Note: the PDK is modified. The flow below ran on IHP SG13G2 with a modified .lib file, in which the cells' delays, pin capacitances and power were randomly rescaled. The results are therefore not those of the original IHP SG13G2. The other PDK files (.lef, .gds, wire RC) are unchanged.

File: config.mk
export PLATFORM = ihp-sg13g2
export DESIGN_NAME = matrix_encoder_ctrl_flat
export DESIGN_NICKNAME = d
export VERILOG_FILES = /design/src/rtl/matrix_encoder_pkg.sv /design/src/rtl/matrix_encoder_ctrl_if.sv /design/src/rtl/matrix_encoder_ctrl_round_counter.sv /design/src/rtl/matrix_encoder_ctrl.sv /design/src/flat_wrapper.sv
export SDC_FILE = /design/constraint.sdc
export NUM_CORES = 1
export LEC_CHECK = 0
export BUFFER_PORTS_ARGS = -buffer_cell sg13g2_buf_2
export CORE_MARGIN = 25
export CORE_UTILIZATION = 31
export CTS_CLUSTER_DIAMETER = 100
export CTS_CLUSTER_SIZE = 4
export DETAILED_ROUTE_END_ITERATION = 6
export LIB_FILES = /design/modified/sg13g2_stdcell_typ_1p20V_25C.lib
export PLACE_DENSITY_LB_ADDON = 0.05
export SETUP_SLACK_MARGIN = 0.05
export SYNTH_ARGS = -nofsm -noshare
export SYNTH_HDL_FRONTEND = slang
export SYNTH_HIERARCHICAL = 1
export SYNTH_SLANG_ARGS = --single-unit
File: constraint.sdc
create_clock -name clk -period 2.2 [get_ports clk]
set_clock_uncertainty 0.2 [all_clocks]
set_input_delay 0.22 -clock clk [delete_from_list [all_inputs] [get_ports clk]]
set_output_delay 0.22 -clock clk [all_outputs]
set_load 0.01 [all_outputs]
File: src/rtl/matrix_encoder_pkg.sv
// Shared types and default geometry for the matrix-encoder sequencing controller.
package matrix_encoder_pkg;

    localparam int LINE_W      = 25;
    localparam int DEF_ADDR_W  = 6;
    localparam int DEF_ROUNDS  = 24;
    localparam int DEF_RND_W   = 5;

    typedef enum logic [2:0] {
        IDLE,
        READ,
        WAIT,
        STEP,
        WRITE,
        DONE
    } state_e;

    typedef struct packed {
        logic busy;
        logic done;
        logic rd_en;
        logic step_en;
        logic wr_en;
    } ctrl_outs_t;

    // Moore strobes for a given state; registered alongside the state itself.
    function automatic ctrl_outs_t state_outs(state_e s);
        ctrl_outs_t o;
        o         = '0;
        o.busy    = (s != IDLE);
        o.done    = (s == DONE);
        o.rd_en   = (s == READ);
        o.step_en = (s == STEP);
        o.wr_en   = (s == WRITE);
        return o;
    endfunction

endpackage

File: src/rtl/matrix_encoder_ctrl_if.sv
// Handshake and datapath-control bundle between the block host and the encoder controller.
interface matrix_encoder_ctrl_if
    import matrix_encoder_pkg::*;
#(
    parameter int ADDR_W = DEF_ADDR_W,
    parameter int RND_W  = DEF_RND_W
);

    logic              start;
    logic [ADDR_W:0]   num_lines;
    logic              abort;
    logic              rd_valid;
    logic              wr_ready;
    logic              busy;
    logic              done;
    logic              rd_en;
    logic [ADDR_W-1:0] rd_addr;
    logic              ld_line;
    logic              step_en;
    logic [RND_W-1:0]  round_idx;
    logic              wr_en;
    logic [ADDR_W-1:0] wr_addr;

    modport master (
        output start, num_lines, abort, rd_valid, wr_ready,
        input  busy, done, rd_en, rd_addr, ld_line, step_en, round_idx, wr_en, wr_addr
    );

    modport slave (
        input  start, num_lines, abort, rd_valid, wr_ready,
        output busy, done, rd_en, rd_addr, ld_line, step_en, round_idx, wr_en, wr_addr
    );

endinterface

File: src/rtl/matrix_encoder_ctrl_round_counter.sv
// Permutation round counter: clear has priority over enable, tc flags the final round.
module round_counter
    import matrix_encoder_pkg::*;
#(
    parameter int ROUNDS = DEF_ROUNDS,
    parameter int RND_W  = DEF_RND_W
) (
    input  logic             clk,
    input  logic             rst,
    input  logic             clr,
    input  logic             en,
    output logic [RND_W-1:0] count,
    output logic             tc
);

    localparam logic [RND_W-1:0] LAST = RND_W'(ROUNDS - 1);

    always_ff @(posedge clk) begin
        if (rst || clr) begin
            count <= '0;
        end else if (en) begin
            count <= count + RND_W'(1);
        end
    end

    assign tc = (count == LAST);

endmodule

File: src/rtl/matrix_encoder_ctrl.sv
// Walks a block of matrix lines: read, load, ROUNDS permutation steps, write back.
//   state | meaning
//   IDLE  | waiting for start; all outputs low
//   READ  | one-cycle read request for the current line
//   WAIT  | waiting for rd_valid; line register loads in that cycle
//   STEP  | one permutation round per cycle
//   WRITE | write request held until wr_ready
//   DONE  | one-cycle completion pulse
module matrix_encoder_ctrl
    import matrix_encoder_pkg::*;
#(
    parameter int ADDR_W = DEF_ADDR_W,
    parameter int ROUNDS = DEF_ROUNDS,
    parameter int RND_W  = DEF_RND_W
) (
    input  logic                 clk,
    input  logic                 rst,
    matrix_encoder_ctrl_if.slave bus
);

    state_e            state;
    ctrl_outs_t        outs;
    logic [ADDR_W-1:0] addr;
    logic [ADDR_W:0]   lines_q;
    logic [RND_W-1:0]  round;
    logic              round_tc;
    logic              round_clr;
    logic              round_en;
    logic              last_line;

    // Compare against the full-width count so a block of 2^ADDR_W lines ends at all-ones.
    assign last_line = (({1'b0, addr} + (ADDR_W+1)'(1)) == lines_q);

    // Counter only runs in STEP; anything else (including abort) parks it at zero.
    assign round_en  = (state == STEP);
    assign round_clr = (state != STEP) || round_tc || bus.abort;

    round_counter #(
        .ROUNDS (ROUNDS),
        .RND_W  (RND_W)
    ) u_round_counter (
        .clk   (clk),
        .rst   (rst),
        .clr   (round_clr),
        .en    (round_en),
        .count (round),
        .tc    (round_tc)
    );

    always_ff @(posedge clk) begin
        if (rst) begin
            state   <= IDLE;
            outs    <= '0;
            addr    <= '0;
            lines_q <= '0;
        end else if (bus.abort && (state != IDLE)) begin
            state <= IDLE;
            outs  <= state_outs(IDLE);
            addr  <= '0;
        end else begin
            case (state)
                IDLE: begin
                    if (bus.start) begin
                        addr <= '0;
                        if (bus.num_lines == '0) begin
                            state <= DONE;
                            outs  <= state_outs(DONE);
                        end else begin
                            lines_q <= bus.num_lines;
                            state   <= READ;
                            outs    <= state_outs(READ);
                        end
                    end
                end
                READ: begin
                    state <= WAIT;
                    outs  <= state_outs(WAIT);
                end
                WAIT: begin
                    if (bus.rd_valid) begin
                        state <= STEP;
                        outs  <= state_outs(STEP);
                    end
                end
                STEP: begin
                    if (round_tc) begin
                        state <= WRITE;
                        outs  <= state_outs(WRITE);
                    end
                end
                WRITE: begin
                    if (bus.wr_ready) begin
                        if (last_line) begin
                            state <= DONE;
                            outs  <= state_outs(DONE);
                        end else begin
                            addr  <= addr + ADDR_W'(1);
                            state <= READ;
                            outs  <= state_outs(READ);
                        end
                    end
                end
                DONE: begin
                    addr  <= '0;
                    state <= IDLE;
                    outs  <= state_outs(IDLE);
                end
                default: begin
                    addr  <= '0;
                    state <= IDLE;
                    outs  <= state_outs(IDLE);
                end
            endcase
        end
    end

    assign bus.busy      = outs.busy;
    assign bus.done      = outs.done;
    assign bus.rd_en     = outs.rd_en;
    assign bus.step_en   = outs.step_en;
    assign bus.wr_en     = outs.wr_en;
    assign bus.ld_line   = (state == WAIT) && bus.rd_valid;
    assign bus.rd_addr   = addr;
    assign bus.wr_addr   = addr;
    assign bus.round_idx = round;

endmodule

File: src/flat_wrapper.sv
// flat-port wrapper written by rule: the top's interface ports become plain ports
module matrix_encoder_ctrl_flat import matrix_encoder_pkg::*;
#(
    parameter int ADDR_W = DEF_ADDR_W,
    parameter int ROUNDS = DEF_ROUNDS,
    parameter int RND_W  = DEF_RND_W
)
  (clk, rst, bus_start, bus_num_lines, bus_abort, bus_rd_valid, bus_wr_ready, bus_busy, bus_done, bus_rd_en, bus_rd_addr, bus_ld_line, bus_step_en, bus_round_idx, bus_wr_en, bus_wr_addr);
  matrix_encoder_ctrl_if #(.ADDR_W(ADDR_W), .RND_W(RND_W)) bus_i ();
  input  logic clk;
  input  logic rst;
  input wire logic [$bits(bus_i.start)-1:0] bus_start;
  input wire logic [$bits(bus_i.num_lines)-1:0] bus_num_lines;
  input wire logic [$bits(bus_i.abort)-1:0] bus_abort;
  input wire logic [$bits(bus_i.rd_valid)-1:0] bus_rd_valid;
  input wire logic [$bits(bus_i.wr_ready)-1:0] bus_wr_ready;
  output wire logic [$bits(bus_i.busy)-1:0] bus_busy;
  output wire logic [$bits(bus_i.done)-1:0] bus_done;
  output wire logic [$bits(bus_i.rd_en)-1:0] bus_rd_en;
  output wire logic [$bits(bus_i.rd_addr)-1:0] bus_rd_addr;
  output wire logic [$bits(bus_i.ld_line)-1:0] bus_ld_line;
  output wire logic [$bits(bus_i.step_en)-1:0] bus_step_en;
  output wire logic [$bits(bus_i.round_idx)-1:0] bus_round_idx;
  output wire logic [$bits(bus_i.wr_en)-1:0] bus_wr_en;
  output wire logic [$bits(bus_i.wr_addr)-1:0] bus_wr_addr;
  assign bus_i.start = bus_start;
  assign bus_i.num_lines = bus_num_lines;
  assign bus_i.abort = bus_abort;
  assign bus_i.rd_valid = bus_rd_valid;
  assign bus_i.wr_ready = bus_wr_ready;
  assign bus_busy = bus_i.busy;
  assign bus_done = bus_i.done;
  assign bus_rd_en = bus_i.rd_en;
  assign bus_rd_addr = bus_i.rd_addr;
  assign bus_ld_line = bus_i.ld_line;
  assign bus_step_en = bus_i.step_en;
  assign bus_round_idx = bus_i.round_idx;
  assign bus_wr_en = bus_i.wr_en;
  assign bus_wr_addr = bus_i.wr_addr;
  matrix_encoder_ctrl #(.ADDR_W(ADDR_W), .ROUNDS(ROUNDS), .RND_W(RND_W)) u_core (.clk(clk), .rst(rst), .bus(bus_i));
endmodule
File: ihp-sg13g2_excerpts/config.mk
# Some lines of ihp-sg13g2/config.mk
# The design's config.mk overrides what is set with ?=.
export DONT_USE_CELLS += \
sg13g2_lgcp_1 \
sg13g2_sighold \
sg13g2_slgcp_1 \
sg13g2_dfrbp_2
export IO_PLACER_V ?= Metal2
export IO_PLACER_H ?= Metal3
export CORE_MARGIN ?= 17.5
export PLACE_DENSITY ?= 0.65
export MIN_ROUTING_LAYER    ?= Metal2
export MAX_ROUTING_LAYER    ?= Metal5
File: ihp-sg13g2_excerpts/tech.lef
# Some lines of ihp-sg13g2/lef/sg13g2_tech.lef
LAYER Metal2
  TYPE ROUTING ;
  DIRECTION VERTICAL ;
  PITCH 0.48 ;
  WIDTH 0.20 ;
END Metal2
LAYER Metal3
  TYPE ROUTING ;
  DIRECTION HORIZONTAL ;
  PITCH 0.42 ;
  WIDTH 0.20 ;
END Metal3
LAYER Metal4
  TYPE ROUTING ;
  DIRECTION VERTICAL ;
  PITCH 0.48 ;
  WIDTH 0.20 ;
END Metal4
LAYER Metal5
  TYPE ROUTING ;
  DIRECTION HORIZONTAL ;
  PITCH 0.42 ;
  WIDTH 0.20 ;
END Metal5
# Some lines of ihp-sg13g2/lef/sg13g2_stdcell.lef
SITE CoreSite
  CLASS CORE ;
  SIZE 0.48 BY 3.78 ;
END CoreSite
File: ihp-sg13g2_excerpts/setRC.tcl
# Some lines of ihp-sg13g2/setRC.tcl
# Resistance in kohm and capacitance in pF, per um of wire. Final timing uses extracted values instead.
set_layer_rc -layer Metal2 -resistance 2.53519E-03 -capacitance 1.69121E-04
set_layer_rc -layer Metal3 -resistance 1.54329E-03 -capacitance 1.82832E-04
set_layer_rc -layer Metal4 -resistance 6.31424E-04 -capacitance 1.66454E-04
set_layer_rc -layer Metal5 -resistance 6.84051E-04 -capacitance 8.57431E-05
set_wire_rc -signal -resistance 2.07259E-03 -capacitance 1.73072E-04
set_wire_rc -clock -resistance 2.48603E-03 -capacitance 1.44812E-04
File: ihp-sg13g2_excerpts/modified/cells.lib
/* modified .lib (not the original values) */
/* An excerpt, not the whole library; the values are the modified ones that the flow read. It holds,
   for a selection of cell families, the type with the most instances after synthesis (run 1). It
   also covers part of the worst setup path after layout (run 1). Delay tables are given for some
   arcs of that path, cut to the rows and columns near its slews and loads. Of an arc's conditions,
   only those that set its delay on the path are kept. Further tables are examples, with their first
   few index points only. Everything else is left out. */
/* /design/modified/sg13g2_stdcell_typ_1p20V_25C.lib (modified) */
library (sg13g2_stdcell_typ_1p20V_25C) {
  delay_model : table_lookup;
  capacitive_load_unit (1,pf);
  leakage_power_unit : "1pW";
  time_unit : "1ns";
  voltage_unit : "1V";
  nom_voltage : 1.2;
  power_lut_template (POWER_7x7ds1) {
    variable_1 : input_transition_time;
    variable_2 : total_output_net_capacitance;
  }
  lu_table_template (TIMING_DELAY_7x7ds1) {
    variable_1 : input_net_transition;
    variable_2 : total_output_net_capacitance;
  }
  power_lut_template (passive_POWER_7x1ds1) {
    variable_1 : input_transition_time;
  }
  cell (sg13g2_a21o_1) {
    area : 12.7008;
    pin (X) {
      direction : "output";
      function : "((A1*A2)+B1)";
      timing () {
        related_pin : "B1";
        timing_sense : positive_unate;
        timing_type : combinational;
        when : "(A1 * !A2)";
        cell_rise (TIMING_DELAY_7x7ds1) {
          index_1 ("0.174, 0.3294");
          index_2 ("0.001, 0.0234, 0.039");
          values ( \
            "0.154726, 0.255086, 0.317184", \
            "0.19713, 0.30429, 0.3663" \
          );
        }
      }
    }
    pin (A1) {
      direction : "input";
      capacitance : 0.00304369;
    }
    pin (A2) {
      direction : "input";
      capacitance : 0.00314422;
    }
    pin (B1) {
      direction : "input";
      capacitance : 0.00294743;
    }
  }
  cell (sg13g2_a21oi_1) {
    area : 9.072;
    cell_leakage_power : 88.1473;
    pin (Y) {
      direction : "output";
      function : "!((A1*A2)+B1)";
      internal_power () {
        related_pin : "B1";
        rise_power (POWER_7x7ds1) {
          index_1 ("0.0186, 0.0966, 0.174");
          index_2 ("0.001, 0.0234, 0.039");
          values ( \
            "0.00227092, 0.00272402, 0.00268222", \
            "0.00221073, 0.00247201, 0.00252065", \
            "0.00236667, 0.00239449, 0.00245475" \
          );
        }
      }
    }
    pin (A1) {
      direction : "input";
      capacitance : 0.00337559;
    }
    pin (A2) {
      direction : "input";
      capacitance : 0.00341543;
    }
    pin (B1) {
      direction : "input";
      capacitance : 0.00322368;
    }
  }
  cell (sg13g2_and2_1) {
    area : 9.072;
    cell_leakage_power : 82.566;
    pin (X) {
      direction : "output";
      function : "(A*B)";
      timing () {
        related_pin : "A";
        timing_sense : positive_unate;
        timing_type : combinational;
        cell_rise (TIMING_DELAY_7x7ds1) {
          index_1 ("0.0186, 0.0966");
          index_2 ("0.001, 0.0234");
          values ( \
            "0.0669605, 0.136433", \
            "0.0994721, 0.169927" \
          );
        }
      }
    }
    pin (A) {
      direction : "input";
      capacitance : 0.00348331;
    }
    pin (B) {
      direction : "input";
      capacitance : 0.00347448;
    }
  }
  cell (sg13g2_buf_1) {
    area : 7.2576;
    cell_leakage_power : 65.087;
    pin (X) {
      direction : "output";
      function : "A";
      timing () {
        related_pin : "A";
        timing_sense : positive_unate;
        timing_type : combinational;
        cell_fall (TIMING_DELAY_7x7ds1) {
          index_1 ("0.174, 0.3294");
          index_2 ("0.001, 0.0234, 0.039");
          values ( \
            "0.148644, 0.230484, 0.279916", \
            "0.187142, 0.27437, 0.323668" \
          );
        }
      }
    }
    pin (A) {
      direction : "input";
      capacitance : 0.00316875;
    }
  }
  cell (sg13g2_dfrbpq_1) {
    area : 48.9888;
    cell_leakage_power : 500.306;
    pin (Q) {
      direction : "output";
      function : "IQ";
      timing () {
        related_pin : "CLK";
        timing_sense : non_unate;
        timing_type : rising_edge;
        cell_rise (TIMING_DELAY_7x7ds1) {
          index_1 ("0.0186, 0.0966, 0.174");
          index_2 ("0.001, 0.0234");
          values ( \
            "0.15006, 0.212694", \
            "0.186128, 0.249314", \
            "0.21077, 0.27384" \
          );
        }
      }
    }
    pin (CLK) {
      direction : "input";
      capacitance : 0.00324053;
      internal_power () {
        rise_power (passive_POWER_7x1ds1) {
          index_1 ("0.0186, 0.0966, 0.174");
          values ( \
            "0.00950025, 0.00916803, 0.00919073" \
          );
        }
      }
    }
    pin (D) {
      direction : "input";
      capacitance : 0.00166096;
    }
    pin (RESET_B) {
      direction : "input";
      capacitance : 0.00595139;
    }
    ff (IQ,IQN) {
      clear : "RESET_B'";
      clocked_on : "CLK";
      next_state : "D";
    }
  }
  cell (sg13g2_inv_1) {
    area : 5.4432;
    cell_leakage_power : 36.5419;
    pin (Y) {
      direction : "output";
      function : "!(A)";
      timing () {
        related_pin : "A";
        timing_sense : negative_unate;
        timing_type : combinational;
        cell_rise (TIMING_DELAY_7x7ds1) {
          index_1 ("0.0186, 0.0966");
          index_2 ("0.001, 0.0234");
          values ( \
            "0.0232381, 0.0959335", \
            "0.0450117, 0.143938" \
          );
        }
      }
    }
    pin (A) {
      direction : "input";
      capacitance : 0.0030395;
    }
  }
  cell (sg13g2_mux2_1) {
    area : 18.144;
    cell_leakage_power : 243.876;
    pin (X) {
      direction : "output";
      function : "(!S*A0)+(S*A1)";
      timing () {
        related_pin : "A0";
        timing_sense : positive_unate;
        timing_type : combinational;
        cell_rise (TIMING_DELAY_7x7ds1) {
          index_1 ("0.0186, 0.0966, 0.174");
          index_2 ("0.001, 0.0234");
          values ( \
            "0.116644, 0.220909", \
            "0.169077, 0.273834", \
            "0.204757, 0.310833" \
          );
        }
      }
    }
    pin (A0) {
      direction : "input";
      capacitance : 0.00311422;
    }
    pin (A1) {
      direction : "input";
      capacitance : 0.00323076;
    }
    pin (S) {
      direction : "input";
      capacitance : 0.00565635;
    }
  }
  cell (sg13g2_nand2_1) {
    area : 7.2576;
    cell_leakage_power : 78.8082;
    pin (Y) {
      direction : "output";
      function : "!(A*B)";
      timing () {
        related_pin : "A";
        timing_sense : negative_unate;
        timing_type : combinational;
        cell_rise (TIMING_DELAY_7x7ds1) {
          index_1 ("0.0186, 0.0966");
          index_2 ("0.001, 0.0234, 0.039");
          values ( \
            "0.0265801, 0.101627, 0.152212", \
            "0.0511356, 0.15153, 0.20392" \
          );
        }
      }
      internal_power () {
        related_pin : "B";
        rise_power (POWER_7x7ds1) {
          index_1 ("0.0186, 0.0966, 0.174");
          index_2 ("0.001, 0.0234, 0.039");
          values ( \
            "0.00187979, 0.00202197, 0.00199818", \
            "0.00173278, 0.00189078, 0.00189579", \
            "0.00184489, 0.00183136, 0.00186712" \
          );
        }
      }
    }
    pin (A) {
      direction : "input";
      capacitance : 0.00288593;
    }
    pin (B) {
      direction : "input";
      capacitance : 0.00297812;
    }
  }
  cell (sg13g2_nor2_1) {
    area : 7.2576;
    cell_leakage_power : 80.4358;
    pin (Y) {
      direction : "output";
      function : "!(A+B)";
    }
    pin (A) {
      direction : "input";
      capacitance : 0.00425695;
    }
    pin (B) {
      direction : "input";
      capacitance : 0.00408668;
    }
  }
  cell (sg13g2_nor4_2) {
    area : 21.7728;
    pin (Y) {
      direction : "output";
      function : "!(A+B+C+D)";
      timing () {
        related_pin : "B";
        timing_sense : negative_unate;
        timing_type : combinational;
        cell_fall (TIMING_DELAY_7x7ds1) {
          index_1 ("0.0186, 0.0966");
          index_2 ("0.001, 0.0468");
          values ( \
            "0.0293313, 0.0857305", \
            "0.0620607, 0.134606" \
          );
        }
      }
    }
    pin (A) {
      direction : "input";
      capacitance : 0.00806243;
    }
    pin (B) {
      direction : "input";
      capacitance : 0.00800402;
    }
    pin (C) {
      direction : "input";
      capacitance : 0.00794088;
    }
    pin (D) {
      direction : "input";
      capacitance : 0.00774756;
    }
  }
  cell (sg13g2_o21ai_1) {
    area : 9.072;
    cell_leakage_power : 107.644;
    pin (Y) {
      direction : "output";
      function : "!((A1+A2)*B1)";
      timing () {
        related_pin : "A1";
        timing_sense : negative_unate;
        timing_type : combinational;
        cell_rise (TIMING_DELAY_7x7ds1) {
          index_1 ("0.0186, 0.0966, 0.174");
          index_2 ("0.001, 0.0234, 0.039");
          values ( \
            "0.0641678, 0.214682, 0.317745", \
            "0.0915344, 0.245791, 0.349125", \
            "0.109329, 0.272414, 0.376127" \
          );
        }
      }
    }
    pin (A1) {
      direction : "input";
      capacitance : 0.00482132;
    }
    pin (A2) {
      direction : "input";
      capacitance : 0.00477706;
    }
    pin (B1) {
      direction : "input";
      capacitance : 0.00458977;
    }
  }
  cell (sg13g2_or4_1) {
    area : 14.5152;
    cell_leakage_power : 137.761;
    pin (X) {
      direction : "output";
      function : "(A+B+C+D)";
      timing () {
        related_pin : "A";
        timing_sense : positive_unate;
        timing_type : combinational;
        cell_rise (TIMING_DELAY_7x7ds1) {
          index_1 ("0.0186, 0.0966");
          index_2 ("0.001, 0.0234, 0.039");
          values ( \
            "0.12159, 0.246944, 0.326477", \
            "0.199134, 0.324212, 0.403772" \
          );
        }
      }
    }
    pin (A) {
      direction : "input";
      capacitance : 0.0031313;
    }
    pin (B) {
      direction : "input";
      capacitance : 0.00302155;
    }
    pin (C) {
      direction : "input";
      capacitance : 0.00298191;
    }
    pin (D) {
      direction : "input";
      capacitance : 0.00288257;
    }
  }
  cell (sg13g2_tiehi) {
    area : 7.2576;
    cell_leakage_power : 60.3887;
    pin (L_HI) {
      direction : "output";
      function : "1";
    }
  }
  cell (sg13g2_xnor2_1) {
    area : 14.5152;
    cell_leakage_power : 126.599;
    pin (Y) {
      direction : "output";
      function : "!(A^B)";
    }
    pin (A) {
      direction : "input";
      capacitance : 0.00832025;
    }
    pin (B) {
      direction : "input";
      capacitance : 0.0075307;
    }
  }
  cell (sg13g2_xor2_1) {
    area : 14.5152;
    pin (X) {
      direction : "output";
      function : "(A^B)";
      timing () {
        related_pin : "B";
        timing_sense : positive_unate;
        timing_type : combinational;
        when : "!A";
        cell_rise (TIMING_DELAY_7x7ds1) {
          index_1 ("0.0186, 0.0966, 0.174");
          index_2 ("0.001, 0.0234");
          values ( \
            "0.0928249, 0.25215", \
            "0.131658, 0.293677", \
            "0.15806, 0.320173" \
          );
        }
      }
    }
    pin (A) {
      direction : "input";
      capacitance : 0.008503;
    }
    pin (B) {
      direction : "input";
      capacitance : 0.0076007;
    }
  }
}
The following results are with the modified .lib, not the original.
==> Cells and area after synthesis (run 1), for the excerpt's cell types <==
{ "synth_cells_by_type": {"columns": ["cell", "count", "area_um2"], "rows": [
  ["dfrbpq_1", 26, 1273.7],
  ["nand2_1", 22, 159.7],
  ["nor2_1", 16, 116.1],
  ["a21oi_1", 15, 136.1],
  ["o21ai_1", 11, 99.8],
  ["buf_1", 9, 65.3],
  ["mux2_1", 7, 127.0],
  ["a21o_1", 6, 76.2],
  ["inv_1", 6, 32.7],
  ["or4_1", 5, 72.6],
  ["xnor2_1", 4, 58.1],
  ["xor2_1", 4, 58.1],
  ["and2_1", 4, 36.3],
  ["nor4_2", 2, 43.5],
  ["tiehi", 2, 14.5],
  ["other types (16)", 64, 660.4],
  ["total", 203, 3030.0]
]} }

==> Cell delays on the worst setup path of the routed design (run 1) <==
With extracted wires. A load is pins plus wire; the timer also models wire resistance, so a delay can differ from the table's value at that load.
{ "layout_path_start": {"kind": "reg-to-reg", "launch_clock_arrival_ns": 0.3073} }
{ "layout_path_arcs": {"columns": ["cell", "arc", "edge_in_out", "input_wire_delay_ns", "in_slew_ns", "output_load_pF", "arc_delay_ns", "out_arrival_ns"], "rows": [
  ["dfrbpq_1", "CLK -> Q", "rise -> rise", 0.0000, 0.0708, 0.0160, 0.2163, 0.5236],
  ["xor2_1", "B -> X", "rise -> rise", 0.0001, 0.0701, 0.0127, 0.2029, 0.7266],
  ["buf_8", "A -> X", "rise -> rise", 0.0001, 0.1607, 0.0484, 0.1878, 0.9144],
  ["nor4_2", "B -> Y", "rise -> fall", 0.0004, 0.0588, 0.0092, 0.0577, 0.9726],
  ["nor4_2", "A -> Y", "fall -> rise", 0.0001, 0.0635, 0.0138, 0.2091, 1.1817],
  ["a21oi_2", "A2 -> Y", "rise -> fall", 0.0002, 0.1789, 0.0346, 0.2525, 1.4344],
  ["buf_1", "A -> X", "fall -> fall", 0.0004, 0.1944, 0.0070, 0.1760, 1.6107],
  ["nor4_1", "B -> Y", "fall -> rise", 0.0001, 0.0513, 0.0066, 0.1945, 1.8054],
  ["a21o_1", "B1 -> X", "rise -> rise", 0.0001, 0.1806, 0.0025, 0.1634, 1.9688]
]} }
{ "layout_capture": {"arrival_ns": 1.9688, "required_ns": 2.1999, "path_slack_ns": 0.2311} }

The following results are with the modified .lib, not the original.
==> flow_summary.json, run 1 <==
{
  "fmax_ghz": 0.508,
  "metal4_length_um": 114,
  "io_buffer_count": 35,
  "cts.path.max_buffers": 2,
  "critPathArrivalTime_ns": 1.97,
  "crit_type": "register to register",
  "hold_viol": 0,
  "antenna_found_initial": 0,
  "p_leak_nw": 355,
  "status": "finished, final reports clean",
  "detail_route.vias_per_cell": 5.52,
  "whs_ns": 0.0578,
  "required_ns": 2.20,
  "area_growth_pct": 25.6,
  "tap-cell-count": 0,
  "critical_path.max_fanout": 8,
  "dr.pass1.iters": 4,
  "rows": 25,
  "vias": 1573,
  "drc": 0,
  "post_drt_wl_per_cell_um": 24.0,
  "layout_common_cells": "buf_2 (37), tiehi (26), dfrbpq_1 (22), buf_1 (21), nand2_1 (20)",
  "start_util": 0.326,
  "cts_tree": "done",
  "finish.utilization": 0.409,
  "cts_sinks": 26,
  "synth_flop_cell": "dfrbpq_1",
  "core_um2": 9300,
  "cellPowerDensity_nw_per_um2": 268,
  "synth_top_cell_by_area": "dfrbpq_1",
  "yosys.cell_types.count": 31,
  "slew_violations": 0,
  "synth_top_area_frac": 0.420,
  "drtIter0Drc": 111,
  "clkSlewWorstSetupHoldPaths_ns": 0.08,
  "rsz0062_at_grt": "true",
  "power_w": 0.00102,
  "fanout_violations": 0,
  "final_layout_size_suffix_gt1_frac": 0.204,
  "grt_overflow_total": 0,
  "relSlewSlack": 0.883,
  "design_area_um2": 3810,
  "postRouteWirelength_mm": 6.85,
  "critPathCaptureType": "register",
  "nFillCells": 628,
  "syn_avg_cell_area_um2": 14.9,
  "root_buffer": "buf_4",
  "tightest_slew_ns": 0.292,
  "wl_metal3_mm": 3.04,
  "grt_use_total": 0.0439,
  "clk_latency_ns": 0.31,
  "finalSetupTns_ns": 0,
  "ios": 36,
  "grt_pass1_vias": 1654,
  "maxCapViolCount": 0,
  "die_w_um": 149,
  "final_common_cell": "buf_2",
  "synth_area_leaders": "dfrbpq_1 (42%), nand2_1 (5.3%), a21oi_1 (4.5%)",
  "grt_pass1_wl_mm": 10.8,
  "ys_seq_area_frac": 0.420,
  "syn_area_um2": 3030,
  "finalCritPeriodShare": 0.895,
  "netlist_instances": 203,
  "rrSetupSlack_ns": 0.23,
  "grt_max_degree": 9,
  "drt-metal2-wl_mm": 3.70,
  "dp_hpwl_mm": 5.40,
  "ys_warn_count": 5,
  "drtAntennaViolNets": 0,
  "min_path_type": "input port to register",
  "min_period_ns": 1.97,
  "place_area_um2": 3570,
  "ys_ff_latch": 26,
  "setup_viol": 0,
  "cp-start-kind": "register",
  "place_congestion": 0.506,
  "nets": 298,
  "diodes": 0,
  "die_area_um2": 22200,
  "cts_buffers": 5,
  "peakVddDrop_mv": 1.94,
  "htreeDepth": 2,
  "die_h_um": 149
}
[routing by layer]
layer | part of all wire | global-route usage
Metal2 | 0.54 | 0.110
Metal3 | 0.44 | 0.0699
Metal4 | 0.017 | 0
Metal5 | 0 | 0
[cells in the mapped netlist, drive strengths merged (7+ instances only)]
| library cell | count |
|---|---|
| nor4 | 12 |
| dfrbpq | 26 |
| nand3 | 7 |
| nand2 | 22 |
| mux2 | 7 |
| nor2b | 11 |
| nor2 | 17 |
| a21oi | 16 |
| nand2b | 7 |
| o21ai | 11 |
| nor3 | 8 |
| buf | 9 |
[registers in the layout, indices dropped and copies added (netlist names)]
name                          flops
u_core/lines_q                    7
u_core/bus.rd_addr                6
u_core/bus.rd_en                  1
u_core/state                      3
u_core/u_round_counter/count      5
u_core/bus.wr_en                  1
u_core/bus.busy                   1
u_core/bus.step_en                1
u_core/bus.done                   1
[per-stage QoR]
step                worst slack (ns)  instances
detailed placement             0.114        269
global placement               0.118        269
floorplan                      0.222        227
finish                         0.231        285
global route                  0.0492        285
CTS                           0.0957        278
[final cells by class]
cell class | count | area, µm² | area share
repair buffers | 60 | 541 | 0.142
tie cells | 26 | 189 | 0.0496
inverters | 6 | 32.7 | 0.00858
clock buffers | 7 | 90.7 | 0.0238
flip-flops and latches | 26 | 1280 | 0.337
multi-input cells | 160 | 1670 | 0.439
[critical path, cell delays in order, from the launching register on]
cell	delay, ns
dfrbpq_1	0.22
xor2_1	0.20
buf_8	0.19
nor4_2	0.06
nor4_2	0.21
a21oi_2	0.25
buf_1	0.18
nor4_1	0.19
a21o_1	0.16
[logic make-up (layout without fill, tap and decap cells)]
kind of cell / after synthesis / count (layout) / share of synthesized area
xor+xnor: 8 / 8 / 0.0383
flops: 26 / 26 / 0.420
compound gates: 37 / 37 / 0.125
simple gates: 108 / 108 / 0.338
other cells: 2 / 26 / 0.00479
buf+inv: 15 / 73 / 0.0323
mux: 7 / 7 / 0.0419
[final timing paths]
check                        startpoint               endpoint  cells past startpoint
setup / recovery  u_core/bus.rd_addr[5]  u_core/bus.rd_addr[1]                      8
hold / removal             bus_rd_valid     u_core/bus.step_en                      5
setup reg to reg  u_core/bus.rd_addr[5]  u_core/bus.rd_addr[1]                      8
hold reg to reg        u_core/bus.rd_en       u_core/bus.rd_en                      2
[report_power, final]
group | switching, W | internal, W | total (W)
Sequential | 0.0000249 | 0.000587 | 0.000611
Combinational | 0.000145 | 0.0000861 | 0.000231
Clock | 0.000119 | 0.0000567 | 0.000176
[repair_timing]
action,in CTS,in global routing
resized for setup,0,8
setup endpoints to repair,0,11
setup buffers,0,7
endpoints found under the hold margin,2,0
hold buffers,2,0
No activity file was read; power rests on OpenSTA's default activity.
==> inputs of run 2 (changes only) <==
Settings changed: CORE_ASPECT_RATIO set to 0.75.
The following results are with the modified .lib, not the original.
==> flow_summary.json, run 2 (synthesis gave the netlist of run 1 again) <==
{
  "p_switching_w": 0.000302,
  "maxCapViolCount": 0,
  "io_buffer_count": 35,
  "drt-metal2-wl_mm": 3.10,
  "cts_tree": "done",
  "rrSetupSlack_ns": 0.20,
  "wl_metal3_mm": 3.59,
  "setup_viol": 0,
  "drc": 0,
  "area_growth_pct": 24.3,
  "post_drt_wl_per_cell_um": 24.3,
  "switching_share": 0.294,
  "clk_latency_ns": 0.32,
  "p_int_w": 0.000725,
  "nets": 293,
  "critPathArrivalTime_ns": 1.98,
  "status": "finished, final reports clean",
  "timing.rr.start": "u_core/lines_q[5]",
  "finalSetupTns_ns": 0,
  "hold_depth": 5,
  "final_common_cell": "buf_2",
  "seq_power_share": 0.595,
  "worstRegToRegCells": 8,
  "cts_buffers": 5,
  "final_layout_size_suffix_gt1_frac": 0.193,
  "relSlewSlack": 0.864,
  "worstHoldEndpoint": "u_core/bus.step_en",
  "finalCritPeriodShare": 0.909,
  "comb_power_share": 0.220,
  "slew_violations": 0,
  "place_congestion": 0.495,
  "grt_pass1_wl_mm": 10.6,
  "postRouteWirelength_mm": 6.81,
  "hold_viol": 0,
  "peakVddDrop_mv": 2.37,
  "cts.path.max_buffers": 2,
  "place_inst": 269,
  "start_util": 0.322,
  "required_ns": 2.18,
  "power.clock.fraction": 0.186,
  "die_w_um": 164,
  "cellPowerDensity_nw_per_um2": 273,
  "rows": 22,
  "cp-start-kind": "register",
  "worstHoldStart": "bus_rd_valid",
  "dp_hpwl_mm": 5.55,
  "final_cells": 280,
  "power_w": 0.00103,
  "vias": 1573,
  "routed.top_layer": "Metal4",
  "metal4_length_um": 115,
  "clkSlewWorstSetupHoldPaths_ns": 0.09,
  "ios": 36,
  "min_path_type": "input port to register",
  "largest_reg_flops": 7,
  "diodes": 0,
  "tightest_slew_ns": 0.341,
  "crit_type": "register to register",
  "min_period_ns": 2.00,
  "critPathCaptureType": "register",
  "fanout_violations": 0,
  "critical_path.max_fanout": 8,
  "detail_route.vias_per_cell": 5.62,
  "top_register": "u_core/lines_q",
  "tap-cell-count": 0,
  "grt_use_total": 0.0428,
  "grt_max_degree": 9,
  "drtIter0Drc": 92,
  "antenna_found_initial": 0,
  "root_buffer": "buf_4",
  "htreeDepth": 2,
  "rsz0062_at_grt": "false",
  "grt_overflow_total": 0,
  "die_area_um2": 22300,
  "cts_sinks": 26,
  "p_leak_nw": 369,
  "reg2reg_to": "u_core/bus.rd_addr[5]",
  "die_h_um": 136,
  "layout_common_cells": "buf_2 (38), tiehi (26), dfrbpq_1 (25), nand2_1 (22), nor2_1 (16)",
  "dr.pass1.iters": 4,
  "grt_pass1_vias": 1656,
  "fmax_ghz": 0.500,
  "core_um2": 9420,
  "drtAntennaViolNets": 0
}
## run 2: cell types whose count changed in the layout (fill, tap and decap cells not counted)
cell / before / now
buf_1: 21 / 14
nand2_1: 20 / 22
nor4_2: 4 / 3
dfrbpq_1: 22 / 25
nor4_1: 8 / 9
nand2_2: 2 / 0
dfrbpq_2: 4 / 1
buf_8: 1 / 2
buf_2: 37 / 38
## run 2: metal layers
metal | up-vias | global-route usage
Metal3 | 16 | 0.0810
Metal5 | - | 0
Metal4 | 0 | 0
Metal1 | 864 | -
Metal2 | 693 | 0.0908
## run 2: stage by stage
stage               utilization  area, µm²  hold slack (ns)  setup WS [ns]
floorplan                     -       3200           0.0727          0.222
global placement          0.381       3590           0.0904         0.0750
detailed placement        0.381       3590           0.0958         0.0676
CTS                       0.398       3750           0.0278          0.152
global route              0.400       3760           0.0557         0.0515
finish                    0.400       3760           0.0348          0.201
## run 2: how the worst max path moves through the flow
stage | to | slack (ns) | start | cells after the start
floorplan | u_core/bus.rd_addr[5] | 0.22 | u_core/bus.rd_addr[5] | 6
global placement | u_core/bus.rd_addr[4] | 0.07 | u_core/bus.rd_addr[5] | 7
detailed placement | u_core/bus.rd_addr[5] | 0.07 | u_core/bus.rd_addr[5] | 7
CTS | u_core/bus.rd_addr[5] | 0.15 | u_core/bus.rd_addr[3] | 8
global route | u_core/bus.rd_addr[5] | 0.05 | u_core/lines_q[5] | 8
finish | u_core/bus.rd_addr[5] | 0.20 | u_core/lines_q[5] | 8
## run 2: power groups by stage
| stage | combinational (W) | sequential [W] | clock, W |
|---|---|---|---|
| 2_1_floorplan | 0.000155 | 0.000621 | 0 |
| 3_5_place_dp | 0.000219 | 0.000625 | 0 |
| 4_1_cts | 0.000225 | 0.000612 | 0.000194 |
| 3_3_place_gp | 0.000222 | 0.000625 | 0 |
| 6_report | 0.000226 | 0.000611 | 0.000191 |
| 5_1_grt | 0.000251 | 0.000615 | 0.000214 |
## run 2: layout make-up
type | count | area, µm²
Timing Repair Buffer | 55 | 523
Multi-Input combinational cell | 160 | 1650
Clock buffer | 7 | 90.7
Tie cell | 26 | 189
Sequential cell | 26 | 1280
Inverter | 6 | 32.7
Fill cell | 630 | 5660
## run 2: critical path, cell delays in order, from the launching register on
cell      delay, ns
dfrbpq_1       0.22
xor2_1         0.21
buf_8          0.19
nor4_1         0.07
nor4_2         0.22
a21oi_2        0.15
buf_1          0.17
or4_1          0.37
o21ai_1        0.07
## run 2: repair_timing
item,in CTS,in global routing
hold endpoints to repair,2,0
hold buffers,2,0
gates resized for setup,1,1
setup buffers,1,1
pin swaps,1,2
setup endpoints to repair,1,3
==> inputs of run 3 (changes only) <==
Settings changed: PLACE_DENSITY_LB_ADDON 0.05 to not set.
The following results are with the modified .lib, not the original.
==> flow_summary.json, run 3 (synthesis gave the netlist of run 1 again) <==
{
  "die_area_um2": 22300,
  "min_path_type": "input port to register",
  "crit_top_cell": "buf_8",
  "tightest_slew_ns": 0.358,
  "io_buffer_count": 35,
  "slowest_delay_ns": 0.35,
  "cts_buffers": 5,
  "core_um2": 9420,
  "detail_route.vias_per_cell": 5.87,
  "worstHoldStart": "bus_rd_valid",
  "critical_path.max_fanout": 7,
  "slew_violations": 0,
  "finalSetupTns_ns": 0,
  "rows": 22,
  "finalCritPeriodShare": 0.947,
  "grt_max_degree": 9,
  "die_h_um": 136,
  "dr.pass1.iters": 4,
  "required_ns": 2.20,
  "nets": 295,
  "crit_type": "register to register",
  "power_w": 0.00102,
  "startpoint": "u_core/lines_q[5]",
  "root_buffer": "buf_4",
  "design_area_um2": 3810,
  "cts.path.max_buffers": 2,
  "fmax_ghz": 0.480,
  "area_growth_pct": 25.7,
  "cts_tree": "done",
  "place_congestion": 0.498,
  "cts_sinks": 26,
  "top_register": "u_core/lines_q",
  "relSlewSlack": 0.857,
  "finish.utilization": 0.404,
  "setup_viol": 0,
  "grt_overflow_total": 0,
  "maxCapViolCount": 0,
  "ios": 36,
  "dp_hpwl_mm": 5.49,
  "path_cells": "xor2_1 > buf_8 > nor4_1 > nor4_2 > a21oi_2 > buf_8 > or4_1 > o21ai_1",
  "cp-start-kind": "register",
  "post_drt_wl_per_cell_um": 24.2,
  "p_leak_nw": 369,
  "drc": 0,
  "whs_ns": 0.0473,
  "grt_use_total": 0.0414,
  "final_common_cell": "buf_2",
  "drtIter0Drc": 118,
  "critPathArrivalTime_ns": 2.08,
  "start_util": 0.322,
  "vias": 1654,
  "grt_pass1_wl_mm": 10.2,
  "critPathCaptureType": "register",
  "rsz0062_at_grt": "false",
  "min_period_ns": 2.08,
  "grt_pass1_vias": 1639,
  "tap-cell-count": 0,
  "die_w_um": 164,
  "clkSlewWorstSetupHoldPaths_ns": 0.08,
  "place_area_um2": 3600,
  "clk_latency_ns": 0.32,
  "layout_common_cells": "buf_2 (37), tiehi (26), nand2_1 (22), dfrbpq_1 (22), buf_1 (18)",
  "largest_reg_flops": 7,
  "peakVddDrop_mv": 2.47,
  "hold_viol": 0,
  "htreeDepth": 2,
  "timing.rr.start": "u_core/lines_q[5]",
  "final_layout_size_suffix_gt1_frac": 0.209,
  "fanout_violations": 0,
  "status": "finished, final reports clean",
  "cp_slowest_cell": "or4_1",
  "cellPowerDensity_nw_per_um2": 269,
  "antenna_found_initial": 0,
  "diodes": 0,
  "drtAntennaViolNets": 0,
  "postRouteWirelength_mm": 6.82
}
run 3: cell count changes in the layout (fill, tap and decap cells not counted), sizes merged:
cell	previous run	this run
buf	60	62
run 3: cell type report:
cell class | count | area, µm²
Fill cell | 612 | 5610
Tie cell | 26 | 189
Multi-Input combinational cell | 160 | 1690
Clock buffer | 7 | 90.7
Sequential cell | 26 | 1280
Inverter | 6 | 32.7
Timing Repair Buffer | 57 | 528
run 3: final timing paths:
check | slack [ns] | to | depth (start not counted)
setup / recovery | 0.12 | u_core/bus.rd_addr[3] | 8
hold / removal | 0.05 | u_core/bus.step_en | 5
setup reg to reg | 0.12 | u_core/bus.rd_addr[3] | 8
hold reg to reg | 0.11 | u_core/bus.rd_en | 2
run 3: per-layer routing:
layer | GRT usage | routed length, µm
Metal5 | 0 | 0
Metal4 | 0 | 103
Metal3 | 0.0702 | 3190
Metal2 | 0.0987 | 3530
run 3: per-stage QoR:
stage          setup WS, ns  std cells
2_1_floorplan         0.222        227
3_3_place_gp          0.165        270
3_5_place_dp         0.0995        270
4_1_cts              0.0826        279
5_1_grt              0.0317        282
6_report              0.117        282
run 3: worst max-delay path: cells and delay by family (launching register included):
kind | cells | cell delay [ns]
AND/OR/NAND/NOR | 3 | 0.63
buffers and inverters | 2 | 0.40
AO/OA/AOI/OAI | 2 | 0.29
XOR/XNOR | 1 | 0.24
flip-flops | 1 | 0.21
run 3: power breakdown:
part / internal [W] / switching (W)
Clock: 0.0000567 / 0.000121
Combinational: 0.0000890 / 0.000146
Sequential: 0.000586 / 0.0000244
run 3: what timing repair did:
action,4_1_cts,5_1_grt
endpoints found under the hold margin,2,0
setup buffers,0,3
resized for setup,0,9
setup endpoints to repair,0,9
hold buffers,2,0
